This design was run with modified .lib files in place of the original ASAP7 PDK's. Gate delays, capacitances and power were changed (see the excerpt below), so these are not the results of the original ASAP7. The PDK's .lef, .gds and wire RC files are unchanged.

==> src/rtl/emu_scan_pkg.sv <==
// Shared definitions for the emulator scan checkpoint controller:
// FSM state encoding and host command encoding.
package emu_scan_pkg;

  typedef enum logic [3:0] {
    ST_IDLE     = 4'd0,
    ST_PAUSE    = 4'd1,
    ST_FF_SAVE  = 4'd2,
    ST_RAM_LEAD = 4'd3,
    ST_RAM_SAVE = 4'd4,
    ST_FF_LOAD  = 4'd5,
    ST_RAM_LOAD = 4'd6,
    ST_RAM_TAIL = 4'd7,
    ST_RESUME   = 4'd8
  } state_e;

  localparam logic CMD_SAVE = 1'b0;
  localparam logic CMD_LOAD = 1'b1;

endpackage

==> src/rtl/emu_ckpt_buf.sv <==
// Checkpoint buffer: one write port, one read port, registered read data.
// The read register only updates on a read, so its value holds otherwise.
module emu_ckpt_buf
  import emu_scan_pkg::*;
#(
  parameter int DW    = 64,
  parameter int DEPTH = 20,
  parameter int AW    = 5
) (
  input  logic          clk,
  input  logic          rst_n,
  input  logic          we,
  input  logic [AW-1:0] waddr,
  input  logic [DW-1:0] wdata,
  input  logic          re,
  input  logic [AW-1:0] raddr,
  output logic [DW-1:0] rdata
);

  logic [DW-1:0] mem_q [DEPTH];
  logic [DW-1:0] rdata_q;

  always_ff @(posedge clk) begin
    if (we) mem_q[waddr] <= wdata;
  end

  always_ff @(posedge clk or negedge rst_n) begin
    if (!rst_n)  rdata_q <= '0;
    else if (re) rdata_q <= mem_q[raddr];
  end

  assign rdata = rdata_q;

endmodule

==> src/rtl/emu_ckpt_scan_ctrl.sv <==
// Scan checkpoint controller: pauses the emulated DUT and moves its FF and RAM
// scan chains to/from an internal buffer that the host can access while idle.
//
//   state     | meaning
//   ----------+---------------------------------------------------------------
//   IDLE      | waiting for a command; host owns the buffer
//   PAUSE     | DUT clocks stopped; LOAD fetches buffer word 0
//   FF_SAVE   | FF chain rotated (looped back) while each word is captured
//   RAM_LEAD  | RAM chain dump started, output not valid yet
//   RAM_SAVE  | RAM chain words captured into the buffer
//   FF_LOAD   | buffer words shifted into the FF chain
//   RAM_LOAD  | buffer words shifted into the RAM chain
//   RAM_TAIL  | RAM scan held on the last word to let the load settle
//   RESUME    | scan enables dropped; DUT still paused for one cycle
module emu_ckpt_scan_ctrl
  import emu_scan_pkg::*;
#(
  parameter int DW        = 64,
  parameter int FF_WORDS  = 4,
  parameter int MEM_WORDS = 16,
  parameter int RAM_LEAD  = 2,
  parameter int RAM_TAIL  = 1,
  parameter int AW        = $clog2(FF_WORDS + MEM_WORDS)
) (
  input  logic          emu_host_clk,
  input  logic          emu_host_rst_n,
  input  logic          cmd_valid,
  input  logic          cmd_load,
  output logic          cmd_ready,
  output logic          busy,
  output logic          done,
  output logic          ckpt_valid,
  input  logic          buf_en,
  input  logic          buf_we,
  input  logic [AW-1:0] buf_addr,
  input  logic [DW-1:0] buf_wdata,
  output logic [DW-1:0] buf_rdata,
  output logic          emu_pause,
  output logic          emu_ff_se,
  output logic [DW-1:0] emu_ff_di,
  input  logic [DW-1:0] emu_ff_do,
  output logic          emu_ram_se,
  output logic          emu_ram_sd,
  output logic [DW-1:0] emu_ram_di,
  input  logic [DW-1:0] emu_ram_do
);

  localparam int DEPTH = FF_WORDS + MEM_WORDS;
  localparam int CW    = $clog2(DEPTH + RAM_LEAD + RAM_TAIL + 1);

  state_e        state_q, state_d;
  logic [CW-1:0] cnt_q, cnt_d;
  logic          cnt_last;
  logic          op_load_q, op_load_d;
  logic          busy_q, busy_d, done_q, done_d, ckpt_valid_q, ckpt_valid_d;
  logic          pause_q, pause_d, ff_se_q, ff_se_d;
  logic          ram_se_q, ram_se_d, ram_sd_q, ram_sd_d;
  logic          host_rd_q, host_rd_d;
  logic [DW-1:0] rdata_hold_q, rdata_hold_d;

  logic          ctrl_we, ctrl_re, host_en;
  logic [AW-1:0] ctrl_waddr, ctrl_raddr;
  logic [DW-1:0] ctrl_wdata;
  logic          mem_we, mem_re;
  logic [AW-1:0] mem_waddr, mem_raddr;
  logic [DW-1:0] mem_wdata, mem_rdata;

  always_comb begin
    case (state_q)
      ST_FF_SAVE, ST_FF_LOAD:   cnt_last = (cnt_q == CW'(FF_WORDS - 1));
      ST_RAM_LEAD:              cnt_last = (cnt_q == CW'(RAM_LEAD - 1));
      ST_RAM_SAVE, ST_RAM_LOAD: cnt_last = (cnt_q == CW'(MEM_WORDS - 1));
      ST_RAM_TAIL:              cnt_last = (cnt_q == CW'(RAM_TAIL - 1));
      default:                  cnt_last = 1'b1;
    endcase
  end

  // Every transition happens on cnt_last, so the counter restarts at 0 on entry.
  always_comb begin
    state_d    = state_q;
    cnt_d      = cnt_last ? '0 : cnt_q + CW'(1);
    op_load_d  = op_load_q;
    ctrl_we    = 1'b0;
    ctrl_re    = 1'b0;
    ctrl_waddr = AW'(cnt_q);
    ctrl_wdata = emu_ff_do;
    ctrl_raddr = AW'(cnt_q) + AW'(1);
    case (state_q)
      ST_IDLE: begin
        if (cmd_valid) begin
          state_d   = ST_PAUSE;
          op_load_d = (cmd_load == CMD_LOAD);
        end
      end
      ST_PAUSE: begin
        ctrl_re    = op_load_q;
        ctrl_raddr = '0;
        state_d    = op_load_q ? ST_FF_LOAD : ST_FF_SAVE;
      end
      ST_FF_SAVE: begin
        ctrl_we = 1'b1;
        if (cnt_last) state_d = ST_RAM_LEAD;
      end
      ST_RAM_LEAD: begin
        if (cnt_last) state_d = ST_RAM_SAVE;
      end
      ST_RAM_SAVE: begin
        ctrl_we    = 1'b1;
        ctrl_waddr = AW'(FF_WORDS) + AW'(cnt_q);
        ctrl_wdata = emu_ram_do;
        if (cnt_last) state_d = ST_RESUME;
      end
      ST_FF_LOAD: begin
        ctrl_re = 1'b1;
        if (cnt_last) state_d = ST_RAM_LOAD;
      end
      ST_RAM_LOAD: begin
        // no fetch on the last word: the read register then holds it through the tail
        ctrl_re    = !cnt_last;
        ctrl_raddr = AW'(FF_WORDS) + AW'(cnt_q) + AW'(1);
        if (cnt_last) state_d = ST_RAM_TAIL;
      end
      ST_RAM_TAIL: begin
        if (cnt_last) state_d = ST_RESUME;
      end
      ST_RESUME: state_d = ST_IDLE;
      default:   state_d = ST_IDLE;
    endcase

    busy_d       = (state_d != ST_IDLE);
    pause_d      = busy_d;
    ff_se_d      = state_d inside {ST_FF_SAVE, ST_FF_LOAD};
    ram_se_d     = state_d inside {ST_RAM_LEAD, ST_RAM_SAVE, ST_RAM_LOAD, ST_RAM_TAIL};
    ram_sd_d     = state_d inside {ST_RAM_LOAD, ST_RAM_TAIL};
    done_d       = (state_q == ST_RESUME);
    ckpt_valid_d = ckpt_valid_q | (done_d & (op_load_q == CMD_SAVE));
  end

  assign host_en      = buf_en & !busy_q;
  assign host_rd_d    = host_en & !buf_we;
  assign rdata_hold_d = buf_rdata;

  assign mem_we    = busy_q ? ctrl_we    : (host_en & buf_we);
  assign mem_waddr = busy_q ? ctrl_waddr : buf_addr;
  assign mem_wdata = busy_q ? ctrl_wdata : buf_wdata;
  assign mem_re    = busy_q ? ctrl_re    : host_rd_d;
  assign mem_raddr = busy_q ? ctrl_raddr : buf_addr;

  emu_ckpt_buf #(
    .DW    (DW),
    .DEPTH (DEPTH),
    .AW    (AW)
  ) u_buf (
    .clk   (emu_host_clk),
    .rst_n (emu_host_rst_n),
    .we    (mem_we),
    .waddr (mem_waddr),
    .wdata (mem_wdata),
    .re    (mem_re),
    .raddr (mem_raddr),
    .rdata (mem_rdata)
  );

  always_ff @(posedge emu_host_clk or negedge emu_host_rst_n) begin
    if (!emu_host_rst_n) begin
      state_q      <= ST_IDLE;
      cnt_q        <= '0;
      op_load_q    <= 1'b0;
      busy_q       <= 1'b0;
      done_q       <= 1'b0;
      ckpt_valid_q <= 1'b0;
      pause_q      <= 1'b0;
      ff_se_q      <= 1'b0;
      ram_se_q     <= 1'b0;
      ram_sd_q     <= 1'b0;
      host_rd_q    <= 1'b0;
      rdata_hold_q <= '0;
    end else begin
      state_q      <= state_d;
      cnt_q        <= cnt_d;
      op_load_q    <= op_load_d;
      busy_q       <= busy_d;
      done_q       <= done_d;
      ckpt_valid_q <= ckpt_valid_d;
      pause_q      <= pause_d;
      ff_se_q      <= ff_se_d;
      ram_se_q     <= ram_se_d;
      ram_sd_q     <= ram_sd_d;
      host_rd_q    <= host_rd_d;
      rdata_hold_q <= rdata_hold_d;
    end
  end

  assign cmd_ready  = !busy_q;
  assign busy       = busy_q;
  assign done       = done_q;
  assign ckpt_valid = ckpt_valid_q;
  assign emu_pause  = pause_q;
  assign emu_ff_se  = ff_se_q;
  assign emu_ram_se = ram_se_q;
  assign emu_ram_sd = ram_sd_q;
  assign buf_rdata  = host_rd_q ? mem_rdata : rdata_hold_q;
  // SAVE loops the chain back on itself so the dump leaves FF state intact.
  assign emu_ff_di  = ff_se_q ? (op_load_q ? mem_rdata : emu_ff_do) : '0;
  assign emu_ram_di = ram_sd_q ? mem_rdata : '0;

endmodule
==> config.mk <==
export PLATFORM = asap7
export DESIGN_NAME = emu_ckpt_scan_ctrl
export DESIGN_NICKNAME = d
export VERILOG_FILES = /design/src/rtl/emu_scan_pkg.sv /design/src/rtl/emu_ckpt_buf.sv /design/src/rtl/emu_ckpt_scan_ctrl.sv
export SDC_FILE = /design/constraint.sdc
export NUM_CORES = 2
export LEC_CHECK = 0
export BC_NLDM_LIB_FILES = /design/modified/asap7sc7p5t_AO_RVT_FF_nldm_211120.lib /design/modified/asap7sc7p5t_INVBUF_RVT_FF_nldm_220122.lib /design/modified/asap7sc7p5t_OA_RVT_FF_nldm_211120.lib /design/modified/asap7sc7p5t_SIMPLE_RVT_FF_nldm_211120.lib /design/modified/asap7sc7p5t_SEQ_RVT_FF_nldm_220123.lib
export BUFFER_PORTS_ARGS = -buffer_cell BUFx2_ASAP7_75t_R
export CAP_MARGIN = 15
export CORE_MARGIN = 0.5
export CORE_UTILIZATION = 30
export CORNER = BC
export DETAILED_ROUTE_END_ITERATION = 7
export PLACE_DENSITY = 0.5
export RECOVER_POWER = 25
export SLEW_MARGIN = 30
export SYNTH_ARGS = -nofsm -noshare
export SYNTH_HDL_FRONTEND = slang
export SYNTH_SLANG_ARGS = --single-unit
==> constraint.sdc <==
# times in ps, capacitances in fF
create_clock -name emu_host_clk -period 656 [get_ports emu_host_clk]
set_input_delay 131.2 -clock emu_host_clk [delete_from_list [all_inputs] [get_ports emu_host_clk]]
set_output_delay 131.2 -clock emu_host_clk [all_outputs]
set_load 5 [all_outputs]
==> asap7_excerpts/config.mk <==
# Excerpt of asap7/config.mk
# A value set with ?= is a default, which the design's own settings replace.
export DONT_USE_CELLS          = *x1p*_ASAP7* *xp*_ASAP7*
export DONT_USE_CELLS          += SDF* ICG*
export IO_PLACER_H             ?= M4
export IO_PLACER_V             ?= M5
export PLACE_DENSITY ?= 0.60
export MIN_ROUTING_LAYER       ?= M2
export MIN_CLK_ROUTING_LAYER   ?= M4
export MAX_ROUTING_LAYER       ?= M7
==> asap7_excerpts/tech.lef <==
# Excerpt of asap7/lef/asap7_tech_1x_201209.lef
LAYER M1
  TYPE ROUTING ;
  DIRECTION VERTICAL ;
  PITCH 0.036 ;
  WIDTH 0.018 ;
END M1
LAYER M2
  TYPE ROUTING ;
  DIRECTION HORIZONTAL ;
  WIDTH 0.018 ;
  PITCH 0.045 0.036 ;
END M2
LAYER M3
  TYPE ROUTING ;
  DIRECTION VERTICAL ;
  PITCH 0.036 ;
  WIDTH 0.018 ;
END M3
LAYER M4
  TYPE ROUTING ;
  DIRECTION HORIZONTAL ;
  PITCH 0.048 ;
  WIDTH 0.024 ;
END M4
LAYER M5
  TYPE ROUTING ;
  DIRECTION VERTICAL ;
  PITCH 0.048 ;
  WIDTH 0.024 ;
END M5
LAYER M6
  TYPE ROUTING ;
  DIRECTION HORIZONTAL ;
  PITCH 0.064 ;
  WIDTH 0.032 ;
END M6
LAYER M7
  TYPE ROUTING ;
  DIRECTION VERTICAL ;
  PITCH 0.064 ;
  WIDTH 0.032 ;
  TYPE ROUTING ;
  DIRECTION VERTICAL ;
END M7
# Excerpt of asap7/lef/asap7sc7p5t_28_R_1x_220121a.lef
SITE asap7sc7p5t
  CLASS CORE ;
  SIZE 0.054 BY 0.270 ;
END asap7sc7p5t
==> asap7_excerpts/setRC.tcl <==
# Excerpt of asap7/setRC.tcl
# kohm/um and fF/um, for estimates until the routed wires are extracted.
set_layer_rc -layer M2 -resistance 4.62311E-02 -capacitance 1.84542E-01
set_layer_rc -layer M3 -resistance 3.63251E-02 -capacitance 1.53955E-01
set_layer_rc -layer M4 -resistance 2.03083E-02 -capacitance 1.89434E-01
set_layer_rc -layer M5 -resistance 1.93005E-02 -capacitance 1.71593E-01
set_layer_rc -layer M6 -resistance 1.18619E-02 -capacitance 1.76146E-01
set_layer_rc -layer M7 -resistance 1.25311E-02 -capacitance 1.47030E-01
set_wire_rc -signal -resistance 3.23151E-02 -capacitance 1.73323E-01
set_wire_rc -clock -resistance 5.13971E-02 -capacitance 1.44549E-01
==> asap7_excerpts/modified/cells.lib <==
/* Modified .lib (not the original ASAP7 values) */
/* An excerpt, not the whole library; the values are the modified ones that the flow read. It holds,
   for a selection of cell families, the type with the most instances after synthesis. It also
   covers part of the worst setup path after synthesis. Some of that path's arcs have their delay
   table, with only the index points near the path's slews and loads. Of an arc's conditions, only
   those that set its delay on the path are kept. Further tables are examples, with their first few
   index points only. All files have the units and conditions of the first. Everything else is left
   out. */
/* /design/modified/asap7sc7p5t_AO_RVT_FF_nldm_211120.lib (modified) */
library (asap7sc7p5t_AO_RVT_FF_nldm_211120) {
  delay_model : table_lookup;
  capacitive_load_unit (1,ff);
  leakage_power_unit : "1pW";
  time_unit : "1ps";
  voltage_unit : "1V";
  nom_voltage : 0.77;
  lu_table_template (delay_template_7x7_x1) {
    variable_1 : input_net_transition;
    variable_2 : total_output_net_capacitance;
  }
  power_lut_template (power_template_7x7_x1) {
    variable_1 : input_transition_time;
    variable_2 : total_output_net_capacitance;
  }
  cell (AO21x1_ASAP7_75t_R) {
    area : 0.08748;
    leakage_power () {
      value : 96.7778;
    }
    pin (Y) {
      direction : output;
      function : "(A1 * A2) + (B)";
      timing () {
        related_pin : "A1";
        timing_sense : positive_unate;
        timing_type : combinational;
        cell_rise (delay_template_7x7_x1) {
          index_1 ("5, 10");
          index_2 ("0.72, 1.44, 2.88");
          values ( \
            "15.8741, 18.8025, 24.0478", \
            "17.0044, 19.9376, 25.1759" \
          );
        }
      }
      internal_power () {
        related_pin : "B";
        when : "(!A1 * !A2)";
        rise_power (power_template_7x7_x1) {
          index_1 ("5, 10, 20");
          index_2 ("0.72, 1.44");
          values ( \
            "0.137019, 0.143465", \
            "0.13044, 0.135744", \
            "0.126588, 0.131396" \
          );
        }
      }
    }
    pin (A1) {
      direction : input;
      capacitance : 0.682009;
    }
    pin (A2) {
      direction : input;
      capacitance : 0.69759;
    }
    pin (B) {
      direction : input;
      capacitance : 0.697909;
    }
  }
}
/* /design/modified/asap7sc7p5t_INVBUF_RVT_FF_nldm_220122.lib (modified) */
library (asap7sc7p5t_INVBUF_RVT_FF_nldm_211120) {
  lu_table_template (delay_template_7x7_x1) {
    variable_1 : input_net_transition;
    variable_2 : total_output_net_capacitance;
  }
  cell (BUFx2_ASAP7_75t_R) {
    area : 0.0729;
    leakage_power () {
      value : 146.994;
    }
    pin (Y) {
      direction : output;
      function : "A";
      timing () {
        related_pin : "A";
        timing_sense : positive_unate;
        timing_type : combinational;
        cell_fall (delay_template_7x7_x1) {
          index_1 ("5, 10, 20, 40, 80");
          index_2 ("1.44, 2.88, 5.76, 11.52");
          values ( \
            "21.5661, 25.1249, 31.2678, 42.4444", \
            "24.2031, 27.7646, 33.8604, 45.0336", \
            "29.2353, 32.8108, 38.911, 50.0163", \
            "36.8901, 40.6739, 46.9821, 58.2332", \
            "47.5499, 51.6293, 58.1112, 69.6739" \
          );
        }
      }
    }
    pin (A) {
      direction : input;
      capacitance : 0.542419;
    }
  }
  cell (INVx1_ASAP7_75t_R) {
    area : 0.04374;
    leakage_power () {
      value : 57.0784;
    }
    pin (Y) {
      direction : output;
      function : "!A";
      timing () {
        related_pin : "A";
        timing_sense : negative_unate;
        timing_type : combinational;
        cell_fall (delay_template_7x7_x1) {
          index_1 ("40, 80, 160");
          index_2 ("0.72, 1.44, 2.88");
          values ( \
            "15.7097, 21.8681, 31.4064", \
            "19.4982, 27.762, 40.3553", \
            "23.5936, 34.6162, 51.5137" \
          );
        }
      }
    }
    pin (A) {
      direction : input;
      capacitance : 0.731576;
    }
  }
}
/* /design/modified/asap7sc7p5t_OA_RVT_FF_nldm_211120.lib (modified) */
library (asap7sc7p5t_OA_RVT_FF_nldm_211120) {
  lu_table_template (delay_template_7x7_x1) {
    variable_1 : input_net_transition;
    variable_2 : total_output_net_capacitance;
  }
  cell (OA211x2_ASAP7_75t_R) {
    area : 0.11664;
    leakage_power () {
      value : 116.462;
    }
    pin (Y) {
      direction : output;
      function : "(A1 * B * C) + (A2 * B * C)";
      timing () {
        related_pin : "C";
        timing_sense : positive_unate;
        timing_type : combinational;
        when : "(A1 * A2 * B)";
        cell_fall (delay_template_7x7_x1) {
          index_1 ("20, 40");
          index_2 ("1.44, 2.88");
          values ( \
            "54.9562, 59.9831", \
            "67.1591, 72.1894" \
          );
        }
      }
    }
    pin (A1) {
      direction : input;
      capacitance : 0.508696;
    }
    pin (A2) {
      direction : input;
      capacitance : 0.536194;
    }
    pin (B) {
      direction : input;
      capacitance : 0.410796;
    }
    pin (C) {
      direction : input;
      capacitance : 0.420425;
    }
  }
  cell (OA31x2_ASAP7_75t_R) {
    area : 0.2187;
    pin (Y) {
      direction : output;
      function : "(A1 * B1) + (A2 * B1) + (A3 * B1)";
      timing () {
        related_pin : "B1";
        timing_sense : positive_unate;
        timing_type : combinational;
        when : "(A1 * A2 * !A3)";
        cell_fall (delay_template_7x7_x1) {
          index_1 ("20, 40, 80");
          index_2 ("1.44, 2.88, 5.76");
          values ( \
            "41.3201, 45.9197, 53.3902", \
            "52.1055, 56.8374, 64.3521", \
            "67.7257, 72.8945, 81.0098" \
          );
        }
      }
    }
    pin (A1) {
      direction : input;
      capacitance : 0.918247;
    }
    pin (A2) {
      direction : input;
      capacitance : 0.922296;
    }
    pin (A3) {
      direction : input;
      capacitance : 1.08917;
    }
    pin (B1) {
      direction : input;
      capacitance : 0.522794;
    }
  }
}
/* /design/modified/asap7sc7p5t_SIMPLE_RVT_FF_nldm_211120.lib (modified) */
library (asap7sc7p5t_SIMPLE_RVT_FF_nldm_250407) {
  lu_table_template (delay_template_7x7) {
    variable_1 : input_net_transition;
    variable_2 : total_output_net_capacitance;
  }
  power_lut_template (power_template_7x7) {
    variable_1 : input_transition_time;
    variable_2 : total_output_net_capacitance;
  }
  cell (AND2x2_ASAP7_75t_R) {
    area : 0.08748;
    cell_leakage_power : 74.0255;
    leakage_power () {
      value : 74.0255;
    }
    pin (Y) {
      direction : output;
      function : "(A * B)";
    }
    pin (A) {
      direction : input;
      capacitance : 0.593803;
    }
    pin (B) {
      direction : input;
      capacitance : 0.605862;
    }
  }
  cell (AND3x1_ASAP7_75t_R) {
    area : 0.08748;
    pin (Y) {
      direction : output;
      function : "(A * B * C)";
      timing () {
        related_pin : "B";
        timing_sense : positive_unate;
        timing_type : combinational;
        cell_fall (delay_template_7x7) {
          index_1 ("10, 20, 40");
          index_2 ("0.72, 1.44, 2.88");
          values ( \
            "16.3681, 18.8935, 23.4943", \
            "19.865, 22.4533, 27.1098", \
            "24.6611, 27.3448, 32.0683" \
          );
        }
      }
    }
    pin (A) {
      direction : input;
      capacitance : 0.685988;
    }
    pin (B) {
      direction : input;
      capacitance : 0.643069;
    }
    pin (C) {
      direction : input;
      capacitance : 0.677688;
    }
  }
  cell (MAJx2_ASAP7_75t_R) {
    area : 0.13122;
    cell_leakage_power : 149.593;
    leakage_power () {
      value : 149.593;
    }
    pin (Y) {
      direction : output;
      function : "(A * B) + (A * C) + (B * C)";
      timing () {
        related_pin : "A";
        timing_sense : positive_unate;
        timing_type : combinational;
        cell_rise (delay_template_7x7) {
          index_1 ("5, 10");
          index_2 ("1.44, 2.88");
          values ( \
            "23.4441, 27.0712", \
            "25.4817, 29.1032" \
          );
        }
      }
    }
    pin (A) {
      direction : input;
      capacitance : 0.613883;
    }
    pin (B) {
      direction : input;
      capacitance : 1.16315;
    }
    pin (C) {
      direction : input;
      capacitance : 1.00167;
    }
  }
  cell (NAND2x1_ASAP7_75t_R) {
    area : 0.08748;
    cell_leakage_power : 84.7064;
    leakage_power () {
      value : 84.7064;
    }
    pin (Y) {
      direction : output;
      function : "(!A) + (!B)";
      timing () {
        related_pin : "A";
        timing_sense : negative_unate;
        timing_type : combinational;
        cell_rise (delay_template_7x7) {
          index_1 ("5, 10, 20");
          index_2 ("0.72, 1.44, 2.88");
          values ( \
            "11.5549, 14.5382, 20.3375", \
            "13.997, 16.9982, 22.8369", \
            "18.3185, 21.8894, 27.9584" \
          );
        }
      }
    }
    pin (A) {
      direction : input;
      capacitance : 0.927923;
    }
    pin (B) {
      direction : input;
      capacitance : 0.929273;
    }
  }
  cell (NOR2x1_ASAP7_75t_R) {
    area : 0.08748;
    cell_leakage_power : 49.084;
    leakage_power () {
      value : 49.084;
    }
    pin (Y) {
      direction : output;
      function : "(!A * !B)";
      timing () {
        related_pin : "A";
        timing_sense : negative_unate;
        timing_type : combinational;
        cell_rise (delay_template_7x7) {
          index_1 ("5, 10, 20");
          index_2 ("0.72, 1.44, 2.88");
          values ( \
            "9.40427, 12.0226, 17.1436", \
            "11.0935, 13.7954, 18.942", \
            "13.2697, 16.4911, 22.2099" \
          );
        }
      }
      internal_power () {
        related_pin : "B";
        rise_power (power_template_7x7) {
          index_1 ("5, 10, 20");
          index_2 ("0.72, 1.44");
          values ( \
            "0.541983, 0.554508", \
            "0.528057, 0.538444", \
            "0.525596, 0.530866" \
          );
        }
      }
    }
    pin (A) {
      direction : input;
      capacitance : 1.05676;
    }
    pin (B) {
      direction : input;
      capacitance : 1.07106;
    }
  }
  cell (OR2x2_ASAP7_75t_R) {
    area : 0.08748;
    pin (Y) {
      direction : output;
      function : "(A) + (B)";
      timing () {
        related_pin : "A";
        timing_sense : positive_unate;
        timing_type : combinational;
        cell_fall (delay_template_7x7) {
          index_1 ("10, 20, 40");
          index_2 ("2.88, 5.76, 11.52");
          values ( \
            "36.4702, 43.8516, 56.8512", \
            "40.4948, 47.8679, 60.8913", \
            "46.8338, 54.4082, 67.5713" \
          );
        }
      }
    }
    pin (A) {
      direction : input;
      capacitance : 0.608566;
    }
    pin (B) {
      direction : input;
      capacitance : 0.606365;
    }
  }
  cell (OR3x1_ASAP7_75t_R) {
    area : 0.08748;
    cell_leakage_power : 70.6225;
    leakage_power () {
      value : 70.6225;
    }
    pin (Y) {
      direction : output;
      function : "(A) + (B) + (C)";
    }
    pin (A) {
      direction : input;
      capacitance : 0.692917;
    }
    pin (B) {
      direction : input;
      capacitance : 0.649978;
    }
    pin (C) {
      direction : input;
      capacitance : 0.685044;
    }
  }
  cell (TIEHIx1_ASAP7_75t_R) {
    area : 0.04374;
    cell_leakage_power : 1.36646;
    leakage_power () {
      value : 1.36646;
    }
    pin (H) {
      direction : output;
      function : "1";
    }
  }
  cell (XNOR2x2_ASAP7_75t_R) {
    area : 0.16038;
    cell_leakage_power : 123.492;
    leakage_power () {
      value : 123.492;
    }
    pin (Y) {
      direction : output;
      function : "(A * B) + (!A * !B)";
      timing () {
        related_pin : "A";
        timing_sense : non_unate;
        timing_type : combinational;
        cell_rise (delay_template_7x7) {
          index_1 ("5, 10");
          index_2 ("1.44, 2.88, 5.76");
          values ( \
            "32.5544, 36.1142, 42.5054", \
            "34.3684, 37.9367, 44.3214" \
          );
        }
      }
    }
    pin (A) {
      direction : input;
      capacitance : 1.03895;
    }
    pin (B) {
      direction : input;
      capacitance : 0.973766;
    }
  }
}
/* /design/modified/asap7sc7p5t_SEQ_RVT_FF_nldm_220123.lib (modified) */
library (asap7sc7p5t_SEQ_RVT_FF_nldm_220123) {
  lu_table_template (delay_template_7x7) {
    variable_1 : input_net_transition;
    variable_2 : total_output_net_capacitance;
  }
  power_lut_template (passive_power_template_7x1) {
    variable_1 : input_transition_time;
  }
  cell (DFFASRHQNx1_ASAP7_75t_R) {
    area : 0.37908;
    pin (QN) {
      direction : output;
      function : "IQN";
      timing () {
        related_pin : "CLK";
        timing_sense : non_unate;
        timing_type : rising_edge;
        cell_rise (delay_template_7x7) {
          index_1 ("5, 10");
          index_2 ("5.76, 11.52, 23.04");
          values ( \
            "96.2914, 124.608, 177.556", \
            "98.9162, 127.296, 180.13" \
          );
        }
      }
    }
    pin (CLK) {
      direction : input;
      capacitance : 0.452837;
    }
    pin (D) {
      direction : input;
      capacitance : 0.561086;
    }
    pin (RESETN) {
      direction : input;
      capacitance : 0.722618;
    }
    pin (SETN) {
      direction : input;
      capacitance : 1.04801;
    }
    ff (IQN,IQNN) {
      clear : "!SETN";
      clocked_on : "CLK";
      next_state : "!D";
      preset : "!RESETN";
    }
  }
  cell (DFFHQNx1_ASAP7_75t_R) {
    area : 0.2916;
    leakage_power () {
      value : 152.205;
    }
    pin (QN) {
      direction : output;
      function : "IQN";
    }
    pin (CLK) {
      direction : input;
      capacitance : 0.469809;
      internal_power () {
        when : "(!D * !QN)";
        fall_power (passive_power_template_7x1) {
          index_1 ("5, 10");
          values ( \
            "0.722639, 0.716806" \
          );
        }
      }
    }
    pin (D) {
      direction : input;
      capacitance : 0.559215;
    }
    ff (IQN,IQNN) {
      clocked_on : "CLK";
      next_state : "!D";
    }
  }
}
# results with the modified .lib
# [After elaboration in Yosys (flattened, before gate mapping)]
# Memories as Yosys holds them, arrays and structs flattened. A register that Yosys moved wholly into a read port is not among the register bits.
# Index checks and enable logic that the tools add are counted.
[totals] ff_bits=81 out_inout_bits=200 ramBits=1280 input_bits=203 memories=1
[op_classes] bitwise=6 muxes=26 reduce_logical=15 add_sub_neg=3 eq_ne=17
[mem_list] name="u_buf.mem_q" words=20 word_bits=64 read_ports=1 rd_ports_with_merged_regs=1 wr=1 line="emu_ckpt_buf.sv:20" text="logic [DW-1:0] mem_q [DEPTH];"
[ops] op="$mux W64" count=6
[ops] op="$eq A4 B3 Y1 const B" count=8
[ops] op="$pmux W4 S7" count=1
[ops] op="$mux W4" count=6
[ops] op="$mux W5" count=4
[ops] op="$eq A4 B2 Y1 const B" count=4
[ops] op="$add A5 B1 Y5 const B" count=2
[ops] op="$pmux W5 S2" count=1
[ops] op="$reduce_bool A4 Y1" count=2
[ops] op="$reduce_or A2 Y1" count=4
[ops] op="$add A3 B5 Y5 const A" count=1
[ops] op="$eq A5 B1 Y1 const B" count=1
[ops] op="$eq A5 B2 Y1 const B" count=1
[ops] op="$eq A5 B4 Y1 const B" count=1
[ops] op="$logic_not A5 Y1" count=1
[ops] op="$mux W1" count=5
[ops] op="$and A1 B1 Y1" count=4
[ops] op="$eq A4 B1 Y1 const B" count=1
[ops] op="$eq A4 B4 Y1 const B" count=1
[ops] op="$logic_not A1 Y1" count=4
[ops] op="$logic_not A4 Y1" count=1
[ops] op="$pmux W1 S4" count=1
[ops] op="$reduce_bool A2 Y1" count=2
[ops] op="$mux W3" count=1
[ops] op="4 further kinds" count=4

# [Longest topological paths before layout]
[depth] word_depth=7 mapped_depth=12

# [By module]
# A second synthesis with hierarchy kept.
[hier_totals] hier_cells=7832 area_unflattened_um2=991.032
[by_module_without_submodules] module="emu_ckpt_buf" seq_area_each_um2=397.509 area_per_inst_um2=883.358 instances=1 cells_each=6886
[by_module_without_submodules] module="emu_ckpt_scan_ctrl" seq_area_each_um2=30.705 area_per_inst_um2=107.673 instances=1 cells_each=946

# [Worst setup path after synthesis]
# OpenSTA, ideal clock, no wires.
[synth_timing] path_type="reg2reg" from="register, netlist name emu_pause" to="register u_buf.rdata_q[41] (netlist: u_buf.rdata[41]), read port of u_buf.mem_q" required_ps=623.7 setup_time_ps=32.3 arrival_ps=471.0 n_path_buf=3 setup_slack_ps=152.6 stages_incl_launch_ff=11 synth_period_minus_slack_ps=503.4 cell_sequence="DFFASRHQNx1 > INVx1 > BUFx2 > OR2x2 > OA31x2 > BUFx2 > BUFx2 > OA211x2 > OR3x1 > AND3x1 > OAI22x1"
[synth_lines] item="end: declaration" line="emu_ckpt_buf.sv:21" text="logic [DW-1:0] rdata_q;"

# [Worst setup path after layout]
[layout_timing] from="register state_q[3]" to="memory u_buf.mem_q[16][26]"
[layout_via] elab_chain_cells=6
[layout_lines] item="start: declaration" line="emu_ckpt_scan_ctrl.sv:51" text="state_e state_q, state_d;"
[layout_lines] item="start signal: assignment" line="emu_ckpt_scan_ctrl.sv:179" text="state_q <= state_d;"
[layout_lines] item="$eq A4 B3 Y1 or $eq A4 B2 Y1 (tied branches)" line="emu_ckpt_scan_ctrl.sv:88" text="case (state_q)"
[layout_lines] item="$reduce_or A2 Y1 (no line)"
[layout_lines] item="$mux W1" line="emu_ckpt_scan_ctrl.sv:88"
[layout_lines] item="$mux W1" line="emu_ckpt_scan_ctrl.sv:143" text="assign mem_we = busy_q ? ctrl_we : (host_en & buf_we);"
[layout_lines] item="$mux W1" line="emu_ckpt_buf.sv:24" text="if (we) mem_q[waddr] <= wdata;"
[layout_lines] item="$mux W1 (not written as such)" line="emu_ckpt_buf.sv:24"
[layout_lines] item="end: declaration" line="emu_ckpt_buf.sv:20"
# Parallel ways exist; a longest one is shown, timed or not.

# [Cells and area after synthesis, for the excerpt's cell types]
[synth_cells_by_type] cell_type="AO21x1" count=1704 total_area_um2=149.066
[synth_cells_by_type] cell_type="NOR2x1" count=1354 total_area_um2=118.448
[synth_cells_by_type] cell_type="DFFHQNx1" count=1280 total_area_um2=373.248
[synth_cells_by_type] cell_type="AND2x2" count=794 total_area_um2=69.459
[synth_cells_by_type] cell_type="BUFx2" count=632 total_area_um2=46.073
[synth_cells_by_type] cell_type="OA211x2" count=321 total_area_um2=37.441
[synth_cells_by_type] cell_type="DFFASRHQNx1" count=145 total_area_um2=54.967
[synth_cells_by_type] cell_type="NAND2x1" count=140 total_area_um2=12.247
[synth_cells_by_type] cell_type="OR3x1" count=136 total_area_um2=11.897
[synth_cells_by_type] cell_type="INVx1" count=81 total_area_um2=3.543
[synth_cells_by_type] cell_type="AND3x1" count=80 total_area_um2=6.998
[synth_cells_by_type] cell_type="OR2x2" count=6 total_area_um2=0.525
[synth_cells_by_type] cell_type="XNOR2x2" count=4 total_area_um2=0.642
[synth_cells_by_type] cell_type="OA31x2" count=2 total_area_um2=0.437
[synth_cells_by_type] cell_type="MAJx2" count=2 total_area_um2=0.262
[synth_cells_by_type] cell_type="TIEHIx1" count=1 total_area_um2=0.044
[synth_cells_by_type] cell_type="other types (28)" count=856 total_area_um2=111.143
[synth_cells_by_type] cell_type="total" count=7538 total_area_um2=996.441

# [Slew, load and delay along the worst setup path after synthesis]
# OpenSTA, ideal clock, no wires.
[synth_path_start] path_type="reg2reg" launch_clock_arrival_ps=0.0
[synth_path_arcs] cell_type="DFFASRHQNx1" pins="CLK to QN" edges="rise to rise" input_slew_ps=0.0 load_fF=8.82 arc_delay_ps=108.7
[synth_path_arcs] cell_type="INVx1" pins="A to Y" edges="rise to fall" input_slew_ps=105.1 load_fF=1.12 arc_delay_ps=25.9
[synth_path_arcs] cell_type="BUFx2" pins="A to Y" edges="fall to fall" input_slew_ps=38.1 load_fF=7.41 arc_delay_ps=49.4
[synth_path_arcs] cell_type="OR2x2" pins="A to Y" edges="fall to fall" input_slew_ps=35.4 load_fF=3.13 arc_delay_ps=46.0
[synth_path_arcs] cell_type="OA31x2" pins="B1 to Y" edges="fall to fall" input_slew_ps=23.0 load_fF=1.19 arc_delay_ps=42.1
[synth_path_arcs] cell_type="BUFx2" pins="A to Y" edges="fall to fall" input_slew_ps=15.9 load_fF=4.39 arc_delay_ps=33.9
[synth_path_arcs] cell_type="BUFx2" pins="A to Y" edges="fall to fall" input_slew_ps=22.8 load_fF=4.13 arc_delay_ps=36.6
[synth_path_arcs] cell_type="OA211x2" pins="C to Y" edges="fall to fall" input_slew_ps=22.1 load_fF=0.65 arc_delay_ps=53.5
[synth_path_arcs] cell_type="OR3x1" pins="B to Y" edges="fall to fall" input_slew_ps=16.0 load_fF=0.63 arc_delay_ps=38.3
[synth_path_arcs] cell_type="AND3x1" pins="B to Y" edges="fall to fall" input_slew_ps=15.6 load_fF=1.04 arc_delay_ps=19.4
[synth_path_arcs] cell_type="OAI22x1" pins="B1 to Y" edges="fall to rise" input_slew_ps=10.8 load_fF=0.56 arc_delay_ps=17.2
[synth_path_end] arrival_ps=471.0 required_ps=623.7 setup_slack_ps=152.6

# results with the modified .lib
==> flow_summary.json <==
{
  "max_freq_mhz": 1580,
  "period_share": 0.966,
  "synth_simple_gate_area_share": 0.224,
  "min_to": "host_rd_q",
  "wl_per_cell_microns": 3.42,
  "crit_fanout": 22,
  "switching_power_mw": 7.78,
  "io_buffers": 402,
  "grt_first_pass_wirelength_mm": 40.4,
  "swShare": 0.347,
  "cts_buffers": 83,
  "clock_sinks": 1425,
  "vias_per_cell": 8.35,
  "synthAdderAreaFrac": 0.000263,
  "area_delta_synth_final_pct": 6.95,
  "synth_seq_cells": 1425,
  "n_antenna_cell": 0,
  "r2r-start": "state_q[3]",
  "synth-compound-area-share": 0.272,
  "r2r_slack_ps": 22,
  "dieArea_sq_mm": 0.00344,
  "die_h_microns": 58.6,
  "ys.warnings.count": 1,
  "tritoncts": "built",
  "min_period_ps": 634,
  "chipWidth_microns": 58.6,
  "synth_top_area_frac": 0.375,
  "synthXorXnorAreaFrac": 0.000805,
  "setup_viol": 0,
  "cts.htree.levels": 3,
  "path_class": "flop to flop",
  "rows": 213,
  "synth_cell_types": 44,
  "violations": "slew limit",
  "p_seq_frac": 0.318,
  "required_ps": 787,
  "min_path_cells": 3,
  "grt_max_degree": 83,
  "final_cell_area_sq_mm": 0.00107,
  "hp-start": "buf_we",
  "r2r_cells": 12,
  "core_sq_mm": 0.00331,
  "p_comb_frac": 0.523,
  "ys.flop_type": "DFFHQNx1",
  "ant_nets": 0,
  "fin_worst_skew_ps": 16.5,
  "drtIter0Drc": 1953,
  "syn_inst": 7538,
  "arrival_ps": 764,
  "hpwl_mm": 18.2,
  "cp-start-kind": "flop",
  "synth_comb_area_leader": "compound AO/OA/AOI/OAI gates",
  "synthArstFlopShare": 0.102,
  "nets": 7904,
  "wirelength_mm": 28.7,
  "internal_power_mw": 14.7,
  "ir_drop_mv": 5.87,
  "r2r_end": "u_buf.mem_q[16][26]",
  "firstDrtPassIters": 5,
  "hp-class": "primary input to flop",
  "syn-cell-area_sq_um": 996,
  "initial_utilization": 0.301,
  "syn_avg_cell_area_sq_um": 0.132,
  "first_global_vias": 61700,
  "outcome": "complete, but fails checks",
  "max_slew_margin": -0.143,
  "clk_pin_slew_ps": 22,
  "finalMaxSlewViolations": 39,
  "grt.total_usage": 0.0965,
  "synth.largest_area_cell": "DFFHQNx1",
  "clock_path_buffers": 3,
  "via_count": 70200,
  "placed_cell_area_sq_mm": 0.00102,
  "worst_slew_pin_slew_ps": 366,
  "tns_ps": 0,
  "clkPwrFrac": 0.159,
  "root_buffer": "BUFx16f",
  "drv_cap": 0,
  "drc_errors": 0,
  "synthTopCellsByArea": "DFFHQNx1 (37%), AO21x1 (15%), NOR2x1 (12%), AND2x2 (7.0%), DFFASRHQNx1 (5.5%)",
  "cellLeakagePower_nw": 744,
  "globalplace.congestion": 0.554,
  "clock_latency_ps": 143,
  "cp-end-kind": "flop",
  "drive_above_1_share": 0.294,
  "pin_count": 403,
  "grt.overflow.total": 0,
  "yosysSeqAreaShare": 0.430,
  "rsz0062_at_grt": "false",
  "hold_viol_final": 0,
  "power.density_mw_per_mm2": 21100
}
worst max path at each step:
stage,from,end
2_1_floorplan,emu_pause,u_buf.rdata[41]
3_3_place_gp,state_q[2],u_buf.rdata[25]
3_5_place_dp,state_q[0],u_buf.mem_q[18][34]
4_1_cts,op_load_q,emu_ff_di[13]
5_1_grt,op_load_q,emu_ff_di[32]
6_report,state_q[3],u_buf.mem_q[16][26]
cell usage after synthesis, drive strengths merged (3+ instances only):
| library cell | n |
|---|---|
| AO31 | 3 |
| AO221 | 325 |
| BUF | 808 |
| OA21 | 135 |
| NAND2 | 141 |
| INV | 85 |
| AO21 | 1804 |
| OAI21 | 6 |
| DFFHQN | 1280 |
| DFFASRHQN | 145 |
| OR4 | 7 |
| AND2 | 794 |
| XNOR2 | 4 |
| AND4 | 5 |
| AND3 | 80 |
| OR2 | 6 |
| OA211 | 321 |
| NOR2 | 1360 |
| OAI22 | 64 |
| OR3 | 140 |
| AOI21 | 4 |
| AO32 | 3 |
worst max-delay path, cell delays in order, from the launching register on:
cell         delay [ps]
DFFASRHQNx1          84
BUFx2                50
INVx1                22
BUFx2                42
OR5x1                60
XNOR2x2              38
OA21x2               42
OR3x1                63
NOR2x2               22
BUFx2                76
BUFx6f               60
NOR2x1               17
AO21x1               23
layout make-up:
class / instances / area, sq um
clock buffers: 121 / 42.8
clock inverters: 31 / 3.19
well taps: 641 / 18.7
fillers: 14700 / 2240
multi-input cells: 5219 / 495
flip-flops and latches: 1425 / 428
inverters: 85 / 3.83
repair buffers: 742 / 67.2
tie cells: 145 / 6.34
sequential cells by signal, summed over array words and instances (netlist names):
signal,count
ckpt_valid,1
emu_ff_se,1
u_buf.rdata,64
rdata_hold_q,64
emu_ram_sd,1
op_load_q,1
state_q,4
host_rd_q,1
cnt_q,5
done,1
emu_ram_se,1
emu_pause,1
u_buf.mem_q,1280
power by group through the flow:
stage | Clock, mW | Combinational [mW] | Sequential (mW)
global route | 3.71 | 12.2 | 7.24
detailed placement | 0 | 11.6 | 7.29
finish | 3.57 | 11.7 | 7.14
CTS | 3.61 | 11.7 | 7.15
global placement | 0 | 11.6 | 7.29
floorplan | 0 | 10.2 | 7.11
cell families after synthesis:
| kind of cell | Yosys count |
|---|---|
| buf+inv | 893 |
| other cells | 1 |
| fa+ha+maj | 2 |
| simple gates | 2538 |
| xor+xnor | 5 |
| flops | 1425 |
| compound gates | 2674 |
metrics by stage:
| stage | hold slack [ps] | utilization | instances | total power [mW] | setup WS [ps] |
|---|---|---|---|---|---|
| floorplan | 76.8 | - | 7682 | 17.3 | 153 |
| global placement | 78.3 | 0.308 | 8246 | 18.9 | 59.9 |
| detailed placement | 78.9 | 0.308 | 8246 | 18.9 | 61.3 |
| CTS | 4.13 | 0.322 | 8405 | 22.5 | 0.898 |
| global route | 21.1 | 0.322 | 8409 | 23.1 | 1.73 |
| finish | 32.6 | 0.322 | 8409 | 22.4 | 22.4 |
metal layers:
| layer | routed length (microns) | GRT usage | vias up |
|---|---|---|---|
| M6 | 0 | 0 | 2 |
| M1 | - | - | 26000 |
| M2 | 12300 | 0.238 | 40200 |
| M5 | 562 | 0.0132 | 2 |
| M3 | 13900 | 0.199 | 3536 |
| M4 | 2000 | 0.0172 | 484 |
| M7 | 0 | 0 | - |
timing repair:
| item | in CTS | in global routing |
|---|---|---|
| endpoints found under the setup margin | 60 | 2 |
| hold buffers | 5 | 0 |
| resized for setup | 3 | 4 |
| cloned | 0 | 1 |
| hold endpoints to repair | 27 | 0 |
| setup buffers | 2 | 0 |
cells in the final DEF, fill, tap and decap left out, types with 84 or more instances in the layout:
master,count
AO21x1,1702
NOR2x1,1350
DFFHQNx1,1280
AND2x2,792
BUFx2,460
AO221x1,325
OA211x2,321
BUFx3,148
DFFASRHQNx1,145
TIEHIx1,145
NAND2x1,138
OR3x1,138
BUFx6f,138
OA21x2,135
AO21x2,102
BUFx24,84
No activity file was read; power rests on OpenSTA's default activity.
